--- config.mk ---
export PLATFORM = ihp-sg13g2
export DESIGN_NAME = control_ajuste
export DESIGN_NICKNAME = d
export VERILOG_FILES = /design/src/rtl/control_ajuste.sv
export SDC_FILE = /design/constraint.sdc
export NUM_CORES = 1
export LEC_CHECK = 0
export BUFFER_PORTS_ARGS = -buffer_cell sg13g2_buf_2
export CAP_MARGIN = 5
export CORE_MARGIN = 20
export CORE_UTILIZATION = 40
export CTS_CLUSTER_DIAMETER = 60
export DETAILED_ROUTE_END_ITERATION = 7
export GPL_TIMING_DRIVEN = 1
export PLACE_DENSITY = 0.69
export SYNTH_ARGS = -nofsm -noshare
export SYNTH_HDL_FRONTEND = slang
export SYNTH_SLANG_ARGS = --single-unit
--- constraint.sdc ---
create_clock -name clk -period 4 [get_ports clk]
set_input_delay 0 -clock clk [delete_from_list [all_inputs] [get_ports clk]]
set_output_delay 0 -clock clk [all_outputs]
set_load 0.02 [all_outputs]
--- src/rtl/control_ajuste.sv ---
// Time-setting controller: au/dis step the selected field (h/m/s) with wrap and auto-repeat, sel rotates the field.
// Steps land one clk after the registered input edge; there is no backpressure and every step is taken.
module control_ajuste #(
  parameter int REPEAT_DELAY = 50000000,
  parameter int REPEAT_RATE  = 10000000
) (
  input  logic       clk,
  input  logic       rst_n,
  input  logic       au,
  input  logic       dis,
  input  logic       sel,
  output logic [4:0] horas,
  output logic [5:0] minutos,
  output logic [5:0] segundos,
  output logic [1:0] campo,
  output logic       cambio
);

  typedef enum logic [1:0] {
    HORAS    = 2'b00,
    MINUTOS  = 2'b01,
    SEGUNDOS = 2'b10,
    INVALIDO = 2'b11
  } campo_t;

  localparam logic [26:0] DELAY_C   = 27'(REPEAT_DELAY);
  localparam logic [26:0] RPT_END_C = 27'(REPEAT_DELAY + REPEAT_RATE);

  campo_t      state, state_n;
  logic        au_q, dis_q, sel_q;
  logic        arm;
  logic        act, act_n;
  logic        dir_up, dir_up_n;
  logic [26:0] cnt, cnt_n;
  logic        step_up, step_dn;
  logic [4:0]  horas_n;
  logic [5:0]  minutos_n, segundos_n;
  logic        cambio_n;
  logic        au_r, dis_r, sel_r;
  logic        up_only, dn_only;
  logic [5:0]  h_wide;

  function automatic logic [5:0] wrap_step(input logic [5:0] v, input logic [5:0] maxv,
                                           input logic up);
    if (up) return (v == maxv) ? 6'd0 : v + 6'd1;
    else    return (v == 6'd0) ? maxv : v - 6'd1;
  endfunction

  // arm masks the first cycle after reset so a level held through reset is not seen as an edge
  assign au_r    = arm & au  & ~au_q;
  assign dis_r   = arm & dis & ~dis_q;
  assign sel_r   = arm & sel & ~sel_q;
  assign up_only = au & ~dis;
  assign dn_only = dis & ~au;
  assign campo   = state;

  always_ff @(posedge clk or negedge rst_n) begin
    if (!rst_n) begin
      au_q  <= 1'b0;
      dis_q <= 1'b0;
      sel_q <= 1'b0;
      arm   <= 1'b0;
    end else begin
      au_q  <= au;
      dis_q <= dis;
      sel_q <= sel;
      arm   <= 1'b1;
    end
  end

  always_ff @(posedge clk or negedge rst_n) begin
    if (!rst_n) state <= HORAS;
    else        state <= state_n;
  end

  always_comb begin
    state_n = state;
    unique case (state)
      HORAS:    if (sel_r) state_n = MINUTOS;
      MINUTOS:  if (sel_r) state_n = SEGUNDOS;
      SEGUNDOS: if (sel_r) state_n = HORAS;
      default:  state_n = HORAS;
    endcase
  end

  // A hold only becomes active from a real edge, so repeats never start from a level alone.
  always_comb begin
    step_up  = 1'b0;
    step_dn  = 1'b0;
    act_n    = act;
    dir_up_n = dir_up;
    cnt_n    = cnt;
    if (au_r || dis_r) begin
      cnt_n = 27'd0;
      if (au_r && !dis) begin
        act_n    = 1'b1;
        dir_up_n = 1'b1;
        step_up  = ~sel_r;
      end else if (dis_r && !au) begin
        act_n    = 1'b1;
        dir_up_n = 1'b0;
        step_dn  = ~sel_r;
      end else begin
        act_n = 1'b0;
      end
    end else if (act) begin
      if ((dir_up && up_only) || (!dir_up && dn_only)) begin
        if (sel_r) begin
          cnt_n = 27'd0;
        end else begin
          cnt_n = cnt + 27'd1;
          if (cnt_n == DELAY_C || cnt_n == RPT_END_C) begin
            step_up = dir_up;
            step_dn = ~dir_up;
            // fold back so each further repeat is REPEAT_RATE after the previous one
            if (cnt_n == RPT_END_C) cnt_n = DELAY_C;
          end
        end
      end else begin
        act_n = 1'b0;
        cnt_n = 27'd0;
      end
    end
  end

  always_comb begin
    horas_n    = horas;
    minutos_n  = minutos;
    segundos_n = segundos;
    cambio_n   = 1'b0;
    h_wide     = wrap_step({1'b0, horas}, 6'd23, step_up);
    if (step_up || step_dn) begin
      case (state)
        HORAS: begin
          horas_n  = h_wide[4:0];
          cambio_n = 1'b1;
        end
        MINUTOS: begin
          minutos_n = wrap_step(minutos, 6'd59, step_up);
          cambio_n  = 1'b1;
        end
        SEGUNDOS: begin
          segundos_n = wrap_step(segundos, 6'd59, step_up);
          cambio_n   = 1'b1;
        end
        default: ;
      endcase
    end
  end

  always_ff @(posedge clk or negedge rst_n) begin
    if (!rst_n) begin
      act      <= 1'b0;
      dir_up   <= 1'b0;
      cnt      <= 27'd0;
      horas    <= 5'd0;
      minutos  <= 6'd0;
      segundos <= 6'd0;
      cambio   <= 1'b0;
    end else begin
      act      <= act_n;
      dir_up   <= dir_up_n;
      cnt      <= cnt_n;
      horas    <= horas_n;
      minutos  <= minutos_n;
      segundos <= segundos_n;
      cambio   <= cambio_n;
    end
  end

endmodule

# ---- Word level (Yosys, flattened, before mapping)
# Index checks and enable logic that the tools add are counted.
dict set report word_totals {
  wordCells 108
  inputBits 5
  register_bits 53
  output_inout_bits 20
}
dict set report op_classes {
  n_reduce_logical 23
  n_bitwise 15
  add_sub_neg 7
  eq_ne 10
  n_mux 41
}
# operator n
set op_table {}
lappend op_table {{27-bit 2-to-1 mux} 6}
lappend op_table {{27-bit by 26-bit equality test with 1-bit output, second input constant} 2}
lappend op_table {{6-bit 2-to-1 mux} 6}
lappend op_table {{27-bit by 1-bit adder with 27-bit output, second input constant} 1}
lappend op_table {{1-bit 2-to-1 mux} 22}
lappend op_table {{5-bit 2-to-1 mux} 3}
lappend op_table {{6-bit by 1-bit adder with 6-bit output, second input constant} 2}
lappend op_table {{6-bit equality test, second input constant} 2}
lappend op_table {{6-bit zero test} 2}
lappend op_table {{6-bit by 1-bit subtractor with 6-bit output, second input constant} 2}
lappend op_table {{1-bit AND} 8}
lappend op_table {{2-bit AND reduction} 4}
lappend op_table {{1-bit inverter} 7}
lappend op_table {{2-bit 2-to-1 mux} 3}
lappend op_table {{2-bit != test, second input constant} 3}
lappend op_table {{2-bit case mux with 3 select lines} 1}
lappend op_table {{5-bit by 1-bit adder with 5-bit output, second input constant} 1}
lappend op_table {{5-bit equality test, second input constant} 1}
lappend op_table {{5-bit zero test} 1}
lappend op_table {{5-bit by 1-bit subtractor with 5-bit output, second input constant} 1}
lappend op_table {{1-bit logical AND} 4}
lappend op_table {{1-bit logical OR} 4}
lappend op_table {{2-bit nonzero test} 2}
lappend op_table {{1-bit zero test} 3}
lappend op_table {{5 further kinds} 5}

# ---- Logic depth before layout (Yosys ltp)
# Gate-level depths: netlist of run 1.
dict set report logic_depth {
  depth_word 10
  ltp_mapped 13
  depth_no_buf 9
}

# ---- Worst setup path before layout of run 1
# No wires, ideal clock.
dict set report synth_path {
  path_kind {reg2reg}
  from {register cnt[9]}
  to {register minutos[5]}
  period_less_slack_ns 1.905
  n_path_buf 4
  arrival_time_ns 1.784
  setup_slack_ns 2.095
  required_ns 3.878
  stages_incl_launch_ff 14
  path_cell_list {dfrbpq_1 -> buf_8 -> nand4_1 -> buf_2 -> nor4_2 -> mux2_2 -> nor4_1 -> a22oi_1 -> o21ai_1 -> buf_8 -> buf_16 -> nand3_1 -> a21o_1 -> mux2_1}
}
dict set report synth_via {
  elab_chain_len 10
  word_cells_on_any_way 17
}
# item line
set synth_rtl {}
lappend synth_rtl {{start: declaration} 34} ;# logic [26:0] cnt, cnt_n;
lappend synth_rtl {{start signal: assignment} 163} ;# cnt <= cnt_n;
lappend synth_rtl {{27-bit by 1-bit adder with 27-bit output (*)} 111} ;# cnt_n = cnt + 27'd1;
lappend synth_rtl {{27-bit by 26-bit equality test with 1-bit output} 112} ;# if (cnt_n == DELAY_C || cnt_n == RPT_END_C) begin
lappend synth_rtl {{1-bit logical OR (*)} 112}
lappend synth_rtl {{1-bit 2-to-1 mux} 112}
lappend synth_rtl {{1-bit 2-to-1 mux} 108} ;# if (sel_r) begin
lappend synth_rtl {{1-bit 2-to-1 mux} 107} ;# if ((dir_up && up_only) || (!dir_up && dn_only)) begin
lappend synth_rtl {{1-bit 2-to-1 mux} 106} ;# end else if (act) begin
lappend synth_rtl {{1-bit 2-to-1 mux} 93} ;# if (au_r || dis_r) begin
lappend synth_rtl {{1-bit logical OR} 132} ;# if (step_up || step_dn) begin
lappend synth_rtl {{2-bit AND reduction (no line)} -}
lappend synth_rtl {{end signal: assignment} 165} ;# minutos <= minutos_n;
lappend synth_rtl {{end: declaration} 13} ;# output logic [5:0] minutos,
# Every way passes the cells marked *; elsewhere a longest branch is shown, timed or not.
# A chain may end at the register's enable or synchronous reset.

# ---- Worst setup path in the final report of run 1
dict set report layout_path {
  from {register cnt[1]}
  to {register segundos[4]}
}
dict set report layout_via {
  elab_chain_len 10
  word_cells_on_any_way 17
}
# item line
set layout_rtl {}
lappend layout_rtl {{27-bit by 1-bit adder with 27-bit output (*)} 111}
lappend layout_rtl {{27-bit by 26-bit equality test with 1-bit output} 112}
lappend layout_rtl {{1-bit logical OR (*)} 112}
lappend layout_rtl {{1-bit 2-to-1 mux} 112}
lappend layout_rtl {{1-bit 2-to-1 mux} 108}
lappend layout_rtl {{1-bit 2-to-1 mux} 107}
lappend layout_rtl {{1-bit 2-to-1 mux} 106}
lappend layout_rtl {{1-bit 2-to-1 mux} 93}
lappend layout_rtl {{1-bit logical OR} 132}
lappend layout_rtl {{2-bit AND reduction (no line)} -}
lappend layout_rtl {{end signal: assignment} 166} ;# segundos <= segundos_n;
lappend layout_rtl {{end: declaration} 14} ;# output logic [5:0] segundos,
# Marked as above.

==> results.md, run 1 <==
* Status: completed
* Avg WL per Cell at 23.7 microns
* Core ar. at 0.0153 sq mm
* TritonCTS clock tree: done
* Grt ovf at 0
* Worst path buffer plus inverter count at 3
* Library cells used by synthesis at 36
* First-pass GRT wire length at 18,100 microns
* Max-fanout violation count at 0
* Gate Count Post-Synth at 442
* Initial Util at 42.2%
* TritonCTS buffer count at 9
* Synth Warn # at 1
* Initial antenna violation count at 0
* Chip height at 167 microns
* Die W at 167 microns
* Fmax at 0.370 GHz
* CP max stage cell: nand4_1
* Crit end category: flip-flop
* VDD IR-drop max at 2040 uV
* Post-Syn Nets at 447
* Share of cells above drive strength 1 at 8.66%
* Power Density at 195 mW/mm^2
* Clock transition at path regs at 0.05 ns
* Largest net degree at the start of global routing at 9
* Routed Antenna Nets at 0
* Dpl hpwl at 8240 microns
* Hold Vio Cnt, Final at 0
* Nets at 466
* CTS Sinks at 53
* # IOs at 25
* RSZ-0062 raised after global routing: false
* CP Class: reg -> reg
* Static Leak at 568 nW
* Final cycle utilization of the critical path at 67.6%
* Die area at 0.0280 sq mm
* CP Max Fanout at 8
* Cells along the critical path: nand4_1, nor4_2, mux2_2, nor4_1, a22oi_1, o21ai_1, buf_1, buf_1, buf_1, and3_1, o21ai_1, mux2_1
* Final setup fails at 0
* Worst hold path class: in -> reg
* Root Buffer Master: buf_4
* Slew Limit Fails at 0
* Clock Latency Late Sink at 0.23 ns
* Total Neg Setup Slack at 0 ns
* Row Count at 32
* Overall global routing resource usage at 5.35%
* Via count at 3,080
* Worst Path Arrival at 2.83 ns
* Area growth from synthesis to layout at 1.35%
* Util after Layout at 42.8%
* GPL Wtd Cong at 0.473
* Most frequent CP cell: buf_1
* Vias in the first global route at 3,109
* Post-layout min period at 2.71 ns
* Final wirelength at 10,900 microns
* MaxCap Viol Count at 0
* Antenna cells at 0
* 1st-iter DRT viols at 162
* Top_reg_cell synth: dfrbpq_1
* Crit path launch type: flip-flop
* Tapcell count at 0
* Slew HR at 82.7%
* #FFs+latches synth at 53
* H-tree levels at 3
* Slowest Stage Delay on Critical Path at 0.41 ns
* Vias per std cell at 6.67
* Seq/Total Area, Yosys at 40.1%
* Worst Tran Pin Value at 0.433 ns
* DRC at 0
* Longest Clk Path Bufs at 2
* Post-CTS sizing at 0
* Synthesized cell area at 0.00647 sq mm
* Post-CTS Setup Bufs at 0
* First-pass DRT Iterations at 4
* PortBufs at 24
* Total power at 1.28 mW
* Final hold slack at 0.235 ns
* Worst EP required at 4.13 ns
* Syn Area/Cell at 14.6 sq um
* Top cell family by delay on the critical path: simple AND/OR/NAND/NOR gates
* Fin Clk Skew at 0.00539 ns
repair_timing:
action | 4_1_cts | 5_1_grt
hold buffers | 4 | 0
setup endpoints to repair | 0 | 0
endpoints found under the hold margin | 5 | 0
logic make-up (layout without fill, tap and decap cells):
logic type	count (synthesis)	in the layout	share of synthesized area (%)
and+or+nand+nor	191	191	28.0
buffers and inverters	62	82	9.59
other	1	1	0.112
muxes	6	6	1.71
xor gates and xnor gates	17	17	3.81
DFF	53	53	40.1
AOI/OAI and AO/OA	112	112	16.7
sequential cells by signal, indices dropped and copies added, names as in the netlist:
signal    flops
campo         2
act           1
sel_q         1
horas         5
segundos      6
cnt          27
dis_q         1
au_q          1
cambio        1
arm           1
minutos       6
dir_up        1
power breakdown:
group	switching [mW]	internal [mW]	total, mW
Clock	0.116	0.0854	0.201
Combinational	0.134	0.112	0.246
Sequential	0.0481	0.784	0.832
Total	0.297	0.981	1.28
worst reg2reg max path, stage by stage, from the launching register on:
cell and delay (ns):
dfrbpq_1 0.25, nand4_1 0.41, nor4_2 0.38, mux2_2 0.26, nor4_1 0.16, a22oi_1 0.10
o21ai_1 0.18, buf_1 0.19, buf_1 0.18, buf_1 0.17, and3_1 0.14, o21ai_1 0.07
mux2_1 0.11
cell type report:
class | count | area (sq um)
Sequential cell | 53 | 2600
Tie cell | 1 | 7.26
Multi-Input combinational cell | 326 | 3250
Inverter | 15 | 81.6
Clock inverter | 3 | 16.3
Fill cell | 965 | 8770
Timing Repair Buffer | 55 | 479
Clock buffer | 9 | 131
Yosys cell counts (all sizes together) (8+ instances only):
library cell / number / area, sq um
a21o: 13 / 165
o21ai: 66 / 599
nor4: 11 / 152
dfrbpq: 53 / 2600
inv: 15 / 81.6
xnor2: 11 / 160
buf: 47 / 539
nand2b: 10 / 90.7
or3: 8 / 102
and2: 14 / 127
nand4: 11 / 120
nor2: 17 / 127
nand3: 29 / 263
nand2: 40 / 290
nor2b: 13 / 118
a21oi: 28 / 259
nor3: 17 / 161
layout by cell type, fill, tap and decap left out, types with 5 or more instances in the layout:
| cell type | netlist | final |
|---|---|---|
| o21ai_1 | 66 | 66 |
| dfrbpq_1 | 53 | 53 |
| nand2_1 | 40 | 40 |
| nand3_1 | 29 | 29 |
| a21oi_1 | 27 | 27 |
| buf_1 | 26 | 27 |
| buf_2 | 9 | 24 |
| inv_1 | 15 | 18 |
| nor2_1 | 16 | 16 |
| nor3_1 | 16 | 16 |
| and2_1 | 14 | 14 |
| nor2b_1 | 13 | 13 |
| a21o_1 | 13 | 13 |
| xnor2_1 | 11 | 11 |
| nand4_1 | 11 | 11 |
| nand2b_1 | 10 | 10 |
| buf_4 | 4 | 9 |
| nor4_1 | 8 | 8 |
| or3_1 | 8 | 8 |
| and3_1 | 6 | 6 |
| xor2_1 | 6 | 6 |
| nand3b_1 | 5 | 5 |
| or2_1 | 5 | 5 |
| mux2_1 | 5 | 5 |
through the flow:
step / area [sq um] / setup WS (ns) / std cells
finish: 6560 / 1.29 / 462
CTS: 6560 / 1.32 / 462
global route: 6560 / 1.14 / 462
floorplan: 6470 / 2.09 / 442
detailed placement: 6350 / 1.33 / 446
global placement: 6350 / 1.44 / 446
path summary, 6_finish.rpt:
check | startpoint | endpoint | slack, ns | cells after the start
max in group asynchronous | rst_n | horas[1] | 2.87 | 5
setup reg to reg | cnt[1] | segundos[4] | 1.29 | 12
setup / recovery | cnt[1] | segundos[4] | 1.29 | 12
hold / removal | sel | sel_q | 0.24 | 2
hold reg to reg | horas[2] | horas[2] | 0.31 | 1
min in group asynchronous | rst_n | cnt[13] | 0.32 | 2
layer usage:
metal   track usage (%)  up-vias  routed length [microns]  part of all wire, %
Metal5                0        -                        0                    0
Metal4           0.0799        0                      294                  2.7
Metal3             8.69       52                     4920                   45
Metal2             13.1     1426                     5720                   52
Metal1                -     1602                        -                    -
(Power assumes the default switching activity.)
==> run 2: changes to the inputs <==
--- a/config.mk
+++ b/config.mk
@@ -5,6 +5,7 @@
 export SDC_FILE = /design/constraint.sdc
 export NUM_CORES = 1
 export LEC_CHECK = 0
+export ABC_AREA = 1
 export BUFFER_PORTS_ARGS = -buffer_cell sg13g2_buf_2
 export CAP_MARGIN = 5
 export CORE_MARGIN = 20
@@ -12,7 +13,7 @@
 export CTS_CLUSTER_DIAMETER = 60
 export DETAILED_ROUTE_END_ITERATION = 7
 export GPL_TIMING_DRIVEN = 1
-export PLACE_DENSITY = 0.69
+export PLACE_DENSITY = 0.72
 export SYNTH_ARGS = -nofsm -noshare
 export SYNTH_HDL_FRONTEND = slang
 export SYNTH_SLANG_ARGS = --single-unit
==> constraint.sdc (replaced) <==
create_clock -name clk -period 2.3 [get_ports clk]
set_input_delay 0 -clock clk [delete_from_list [all_inputs] [get_ports clk]]
set_output_delay 0 -clock clk [all_outputs]
set_load 0.02 [all_outputs]
==> results.md, run 2 <==
* Post-Layout Cell Count at 534 (+16%)
* Avg WL per Cell at 19.4 microns (-18%)
* Synth Warn # at 1 (unchanged)
* VDD IR-drop max at 4280 uV (+110%)
* Dpl hpwl at 8020 microns (-2.7%)
* Worst Path Arrival at 2.73 ns (-0.10 ns)
* Initial Util at 42.2% (about the same)
* Final cycle utilization of the critical path at 114% (+46 points)
* Crit end category: flip-flop
* Largest net degree at the start of global routing at 9 (unchanged)
* Slew Limit Fails at 0 (unchanged)
* Static Leak at 443 nW (-22%)
* #FFs+latches synth at 53 (unchanged)
* Final worst setup slack at -0.319 ns (-1.61 ns)
* Nets at 534 (+15%)
* DRC at 0 (unchanged)
* Die area at 0.0254 sq mm (-9.2%)
* Fmax at 0.382 GHz (+3.3%)
* First-pass DRT Iterations at 4 (unchanged)
* # IOs at 25 (unchanged)
* Longest Clk Path Bufs at 2 (unchanged)
* Hold Path End: sel_q
* Hold Vio Cnt, Final at 0 (unchanged)
* Gate Count Post-Synth at 416 (-5.9%)
* First-pass GRT wire length at 16,800 microns (-7.2%)
* MaxCap Viol Count at 0 (unchanged)
* GPL Wtd Cong at 0.499 (+5.3%)
* Clock transition at path regs at 0.05 ns (about the same)
* Max reg flops at 27 (unchanged)
* Routed Antenna Nets at 0 (unchanged)
* H-tree levels at 3 (unchanged)
* Synth area leader: dfrbpq_1
* Share of cells above drive strength 1 at 17.0% (+8.4 points)
* FF-to-FF path depth at 23 (+11)
* Chip height at 159 microns (-4.7%)
* RR Endpoint: minutos[1]
* Top_reg_cell synth: dfrbpq_1
* Die W at 159 microns (-4.7%)
* Post-Syn Nets at 421 (-5.8%)
* Antenna cells at 0 (unchanged)
* Final wirelength at 10,400 microns (-5.1%)
* Via count at 3,024 (-1.8%)
* Library cells used by synthesis at 26 (-28%)
* Core ar. at 0.0135 sq mm (-12%)
* Area contributors post-synth: dfrbpq_1 46%, nand2_1 8.8%, o21ai_1 6.8%, inv_1 6.0%, nor2_1 6.0%
* Tapcell count at 0 (unchanged)
* Crit path launch type: flip-flop
* Worst hold path class: in -> reg
* Max-fanout violation count at 0 (unchanged)
* Failing checks: negative setup slack
* TritonCTS buffer count at 9 (unchanged)
* 1st-iter DRT viols at 173 (+6.8%)
* Post-layout min period at 2.62 ns (-0.0863 ns)
* Commonest non-fill, non-tap cell in the layout: buf_1
* Final setup fails at 30 (+30)
* CP Class: reg -> reg
* Grt ovf at 0 (unchanged)
* Syn Area/Cell at 13.7 sq um (-6.5%)
* Fin Clk Skew at 0.0142 ns (+0.00877 ns)
* Seq/Total Area, Yosys at 45.6% (+5.5 points)
* Overall global routing resource usage at 5.56% (+0.21 points)
* Vias per std cell at 5.66 (-15%)
* Reg-to-Reg Start: cnt[1]
* Yosys top cell area share at 45.6% (+5.5 points)
* Vias in the first global route at 2,896 (-6.9%)
* CP Max Fanout at 6 (-2)
* PortBufs at 24 (unchanged)
* RSZ-0062 raised after global routing: true
* Area growth from synthesis to layout at 21.5%
* Post-Place Cells at 502 (+13%)
* Row Count at 30 (-6.3%)
* Most common library cells after synthesis: 69 x nand2_1, 63 x inv_1, 53 x dfrbpq_1
* Hold Path Cell Cnt at 2 (unchanged)
* Most common cell in the netlist: nand2_1
* Layout fillers at 786 (-19%)
* Worst EP required at 2.42 ns (-1.71 ns)
* Top reg by flops: cnt
* Most frequent cells in the layout: 70 x buf_1, 65 x inv_1, 58 x nand2_1, 51 x dfrbpq_1, 43 x o21ai_1
* Total Neg Setup Slack at -5.70 ns (-5.70 ns)
* Startpoint of the worst hold path: sel
* Worst Tran Pin Value at 0.356 ns (-0.0769 ns)
* Clock Latency Late Sink at 0.24 ns (about the same)
* Root Buffer Master: buf_4
* Biggest regs: cnt: 27 flops, minutos: 6 flops, segundos: 6 flops
* Power Density at 351 mW/mm^2 (+80%)
* Synthesized cell area at 0.00570 sq mm (-12%)
* Status: complete, but fails checks
* Initial antenna violation count at 0 (unchanged)
* CTS Sinks at 53 (unchanged)
* TritonCTS clock tree: done
* Flop2flop setup slack at -0.32 ns (-1.61 ns)
* Slew HR at 85.8% (+3.1 points)
-- run 2: cell count changes after synthesis, moves of 8 or more --
cell / delta
inv_1: +48
nor2_1: +31
and2_1: -11
o21ai_1: -23
buf_1: -23
buf_2: -9
nand2_1: +29
nor2b_1: -11
or3_1: -8
-- run 2: critical path: stages (launching register included) --
cell	delay [ns]
dfrbpq_2	0.20
nand2_2	0.06
nor3_2	0.08
nand4_1	0.16
nor3_2	0.11
nand4_1	0.17
nor3_2	0.13
nand4_1	0.16
nor3_2	0.15
nand3_1	0.17
nor2_1	0.11
nand2_2	0.09
nand2_2	0.05
nand3_1	0.11
nor2_2	0.09
nand2_2	0.06
nand2_2	0.05
nand2_2	0.05
nand2_2	0.04
nand2_2	0.08
buf_4	0.11
buf_4	0.10
xnor2_1	0.10
a21oi_2	0.06
-- run 2: layout make-up --
cell class	instances	area (sq um)	area share, %
Clock buffer	13	160	2.31
Clock inverter	3	16.3	0.236
Inverter	66	377	5.45
Multi-Input combinational cell	292	2790	40.3
Sequential cell	53	2600	37.6
Tie cell	1	7.26	0.105
Timing Repair Buffer	106	969	14.0
-- run 2: worst max-delay path by stage --
stage	slack (ns)	depth (start not counted)	from	end
CTS	-0.22	23	cnt[1]	horas[3]
global placement	-0.15	21	cnt[1]	horas[2]
finish	-0.32	23	cnt[1]	minutos[1]
floorplan	-0.50	20	cnt[1]	segundos[3]
global route	-0.58	21	cnt[1]	segundos[1]
detailed placement	-0.25	20	cnt[1]	horas[3]
-- run 2: timing repair --
item	CTS	global route
gates cloned	0	0
gates resized for setup	20	13
setup buffers	11	6
hold buffers	4	0
setup endpoints to repair	24	32
pin swaps	5	3
hold endpoints to repair	9	0
-- run 2: metrics by stage --
stage / total power [mW] / hold WS, ns / cell area [sq um] / setup slack (ns) / util, %
2_1_floorplan: 1.86 / 0.0322 / 5730 / -0.505 / -
3_3_place_gp: 2.02 / 0.0999 / 6430 / -0.154 / 47.6
3_5_place_dp: 2.05 / 0.101 / 6430 / -0.246 / 47.6
4_1_cts: 2.43 / 0.227 / 6810 / -0.223 / 50.4
5_1_grt: 2.54 / 0.222 / 6920 / -0.576 / 51.3
6_report: 2.43 / 0.236 / 6920 / -0.319 / 51.3
-- run 2: layer usage --
layer   wire [microns]  GRT usage (%)  vias up
Metal3            4330           8.65       55
Metal5               0              0        -
Metal2            5820           14.2     1335
Metal4             232              0        0
Metal1               -              -     1634
-- run 2: cells by family after synthesis --
group                  after synthesis  synth area share [%]
buffers and inverters               70                  7.04
XOR/XNOR                            21                  5.35
AO/OA/AOI/OAI                       75                  12.4
AND/OR/NAND/NOR                    196                  29.5
flip-flops                          53                  45.6
other                                1                 0.127
-- run 2: report_power, final --
part,switching (mW),total (mW),internal (mW)
clock,0.205,0.373,0.168
combinational,0.340,0.563,0.222
sequential,0.0847,1.49,1.41
==> run 3: changes to the inputs <==
--- a/config.mk
+++ b/config.mk
@@ -5,15 +5,17 @@
 export SDC_FILE = /design/constraint.sdc
 export NUM_CORES = 1
 export LEC_CHECK = 0
-export ABC_AREA = 1
+export ABC_AREA = 0
 export BUFFER_PORTS_ARGS = -buffer_cell sg13g2_buf_2
 export CAP_MARGIN = 5
+export CORE_ASPECT_RATIO = 1.25
 export CORE_MARGIN = 20
 export CORE_UTILIZATION = 40
 export CTS_CLUSTER_DIAMETER = 60
 export DETAILED_ROUTE_END_ITERATION = 7
 export GPL_TIMING_DRIVEN = 1
-export PLACE_DENSITY = 0.72
+export PLACE_DENSITY = 0.71
+export SKIP_CTS_REPAIR_TIMING = 1
 export SYNTH_ARGS = -nofsm -noshare
 export SYNTH_HDL_FRONTEND = slang
 export SYNTH_SLANG_ARGS = --single-unit
==> results.md, run 3 (synthesis gave the netlist of run 1 again) <==
* Fin area at 0.00669 sq mm (-3.3%)
* Flop2flop setup slack at 0.23 ns (+0.54 ns)
* Nets at 478 (-10%)
* TritonCTS buffer count at 9 (unchanged)
* CP max stage cell: nor4_1
* Area growth from synthesis to layout at 3.36%
* First-pass DRT Iterations at 4 (unchanged)
* Core ar. at 0.0154 sq mm (+14%)
* H-tree levels at 3 (unchanged)
* Vias in the first global route at 3,071 (+6.0%)
* Hold Vio Cnt, Final at 0 (unchanged)
* Clock share of power at 15.6% (+0.2 points)
* MaxCap Viol Count at 0 (unchanged)
* Worst EP required at 2.42 ns (about the same)
* Slew HR at 81.5% (-4.3 points)
* DRC at 0 (unchanged)
* Worst Tran Pin Value at 0.464 ns (+0.108 ns)
* Post-Layout Cell Count at 474 (-11%)
* Most frequent cells in the layout: 66 x o21ai_1, 53 x dfrbpq_1, 40 x nand2_1, 34 x buf_1, 29 x nand3_1
* Slowest Stage Delay on Critical Path at 0.25 ns (+0.05 ns)
* Largest net degree at the start of global routing at 9 (unchanged)
* First-pass GRT wire length at 19,000 microns (+13%)
* Total Neg Setup Slack at 0 ns (+5.70 ns)
* Final wirelength at 11,300 microns (+8.8%)
* Status: completed
* Via count at 3,166 (+4.7%)
* Clock Latency Late Sink at 0.23 ns (about the same)
* Row Count at 36 (+20%)
* Longest Clk Path Bufs at 2 (unchanged)
* TritonCTS clock tree: done
* # IOs at 25 (unchanged)
* Comb power frac at 19.6% (-3.6 points)
* Post-layout min period at 2.07 ns (-0.545 ns)
* Crit end category: flip-flop
* NetSw at 0.518 mW (-18%)
* Chip height at 182 microns (+14%)
* Slew Limit Fails at 0 (unchanged)
* Tapcell count at 0 (unchanged)
* Top reg by flops: cnt
* CP Class: reg -> reg
* Post-Place Cells at 455 (-9.4%)
* FF-to-FF path depth at 13 (-43%)
* VDD IR-drop max at 5150 uV (+20%)
* Final cycle utilization of the critical path at 90.2% (-24 points)
* 1st-iter DRT viols at 155 (-10%)
* Post-placement cell area at 0.00643 sq mm (unchanged)
* Reg-to-Reg Start: cnt[10]
* Routed Antenna Nets at 0 (unchanged)
* Top cell family by delay on the critical path: simple AND/OR/NAND/NOR gates
* Power Density at 333 mW/mm^2 (-5.0%)
* Cells along the critical path: nand4_1, buf_1, nor4_1, nand3_1, a21o_1, a22oi_1, o21ai_1, buf_2, buf_8, buf_1, or3_1, a21o_1, mux2_1
* Crit path launch type: flip-flop
* CTS Sinks at 53 (unchanged)
* Seq pwr share at 64.8% (+3.4 points)
* Worst path buffer plus inverter count at 4 (+2)
* Overall global routing resource usage at 5.64% (+0.089 points)
* Root Buffer Master: buf_4
* Avg WL per Cell at 23.8 microns (+23%)
* Startpoint of the worst hold path: sel
* Worst Path Arrival at 2.20 ns (-0.53 ns)
* Dpl hpwl at 8620 microns (+7.5%)
* Max-fanout violation count at 0 (unchanged)
* Static Leak at 573 nW (+29%)
* Int Pwr at 1.71 mW (-4.9%)
* GPL Wtd Cong at 0.489 (-2.0%)
* Grt ovf at 0 (unchanged)
* Clock transition at path regs at 0.05 ns (about the same)
* Max reg flops at 27 (unchanged)
* CP Max Fanout at 6 (unchanged)
* Die W at 154 microns (-3.5%)
* RR Endpoint: minutos[5]
* Initial Util at 42.0% (-0.22 points)
* Antenna cells at 0 (unchanged)
* Fin Clk Skew at 0.00735 ns (-0.00681 ns)
* Fmax at 0.482 GHz (+26%)
* Final setup fails at 0 (-100%)
* Biggest regs: cnt: 27 flops, minutos: 6 flops, segundos: 6 flops
* Sw frac at 23.3% (-2.7 points)
* Die area at 0.0280 sq mm (+10%)
* RSZ-0062 raised after global routing: false
* Initial antenna violation count at 0 (unchanged)
* Worst hold path class: in -> reg
* Commonest non-fill, non-tap cell in the layout: o21ai_1
* Hold Path Cell Cnt at 2 (unchanged)
* Vias per std cell at 6.68 (+18%)
* Hold Path End: sel_q
* Share of cells above drive strength 1 at 9.49% (-7.5 points)
* PortBufs at 24 (unchanged)
[run 3: worst max path at each step]
stage	start	to	slack, ns	depth (start not counted)
detailed placement	cnt[1]	horas[3]	0.04	12
global placement	cnt[1]	segundos[4]	0.16	11
floorplan	cnt[9]	minutos[5]	0.39	13
finish	cnt[10]	minutos[5]	0.23	13
global route	cnt[11]	minutos[3]	0.07	12
CTS	cnt[1]	horas[3]	0.03	12
[run 3: metrics by stage]
stage | hold slack, ns | utilization [%] | worst slack [ns] | power (mW)
global placement | 0.0985 | 41.7 | 0.161 | 1.88
CTS | -0.156 | 42.7 | 0.0267 | 2.24
finish | 0.236 | 43.4 | 0.225 | 2.23
detailed placement | 0.0992 | 41.7 | 0.0355 | 1.90
global route | 0.216 | 43.4 | 0.0717 | 2.33
floorplan | 0.0322 | - | 0.395 | 1.77
[run 3: metal layers]
metal   up-vias  part of all wire, %  wire [microns]  global-route usage (%)
Metal1     1638                    -               -                       -
Metal3       94                   40            4540                    8.13
Metal2     1431                   56            6350                    15.3
Metal4        3                  3.2             366                  0.0486
Metal5        -                 0.29              33                       0
[run 3: power by group through the flow]
stage               Sequential, mW  Combinational [mW]  Clock [mW]
global placement              1.46               0.425           0
detailed placement            1.46               0.433           0
finish                        1.44               0.437       0.347
CTS                           1.44               0.436       0.358
global route                  1.46               0.483       0.387
floorplan                     1.48               0.292           0
[run 3: worst register-to-register path, stage delays in order (launching register included)]
cell and delay (ns):
dfrbpq_1 0.24, nand4_1 0.20, buf_1 0.15, nor4_1 0.25, nand3_1 0.12, a21o_1 0.17
a22oi_1 0.10, o21ai_1 0.07, buf_2 0.10, buf_8 0.08, buf_1 0.10, or3_1 0.18
a21o_1 0.12, mux2_1 0.10
[run 3: final cells by class]
class | instances | area, sq um
Tie cell | 1 | 7.26
Multi-Input combinational cell | 326 | 3250
Sequential cell | 53 | 2600
Clock buffer | 9 | 131
Timing Repair Buffer | 67 | 610
Clock inverter | 3 | 16.3
Inverter | 15 | 81.6
Fill cell | 943 | 8730
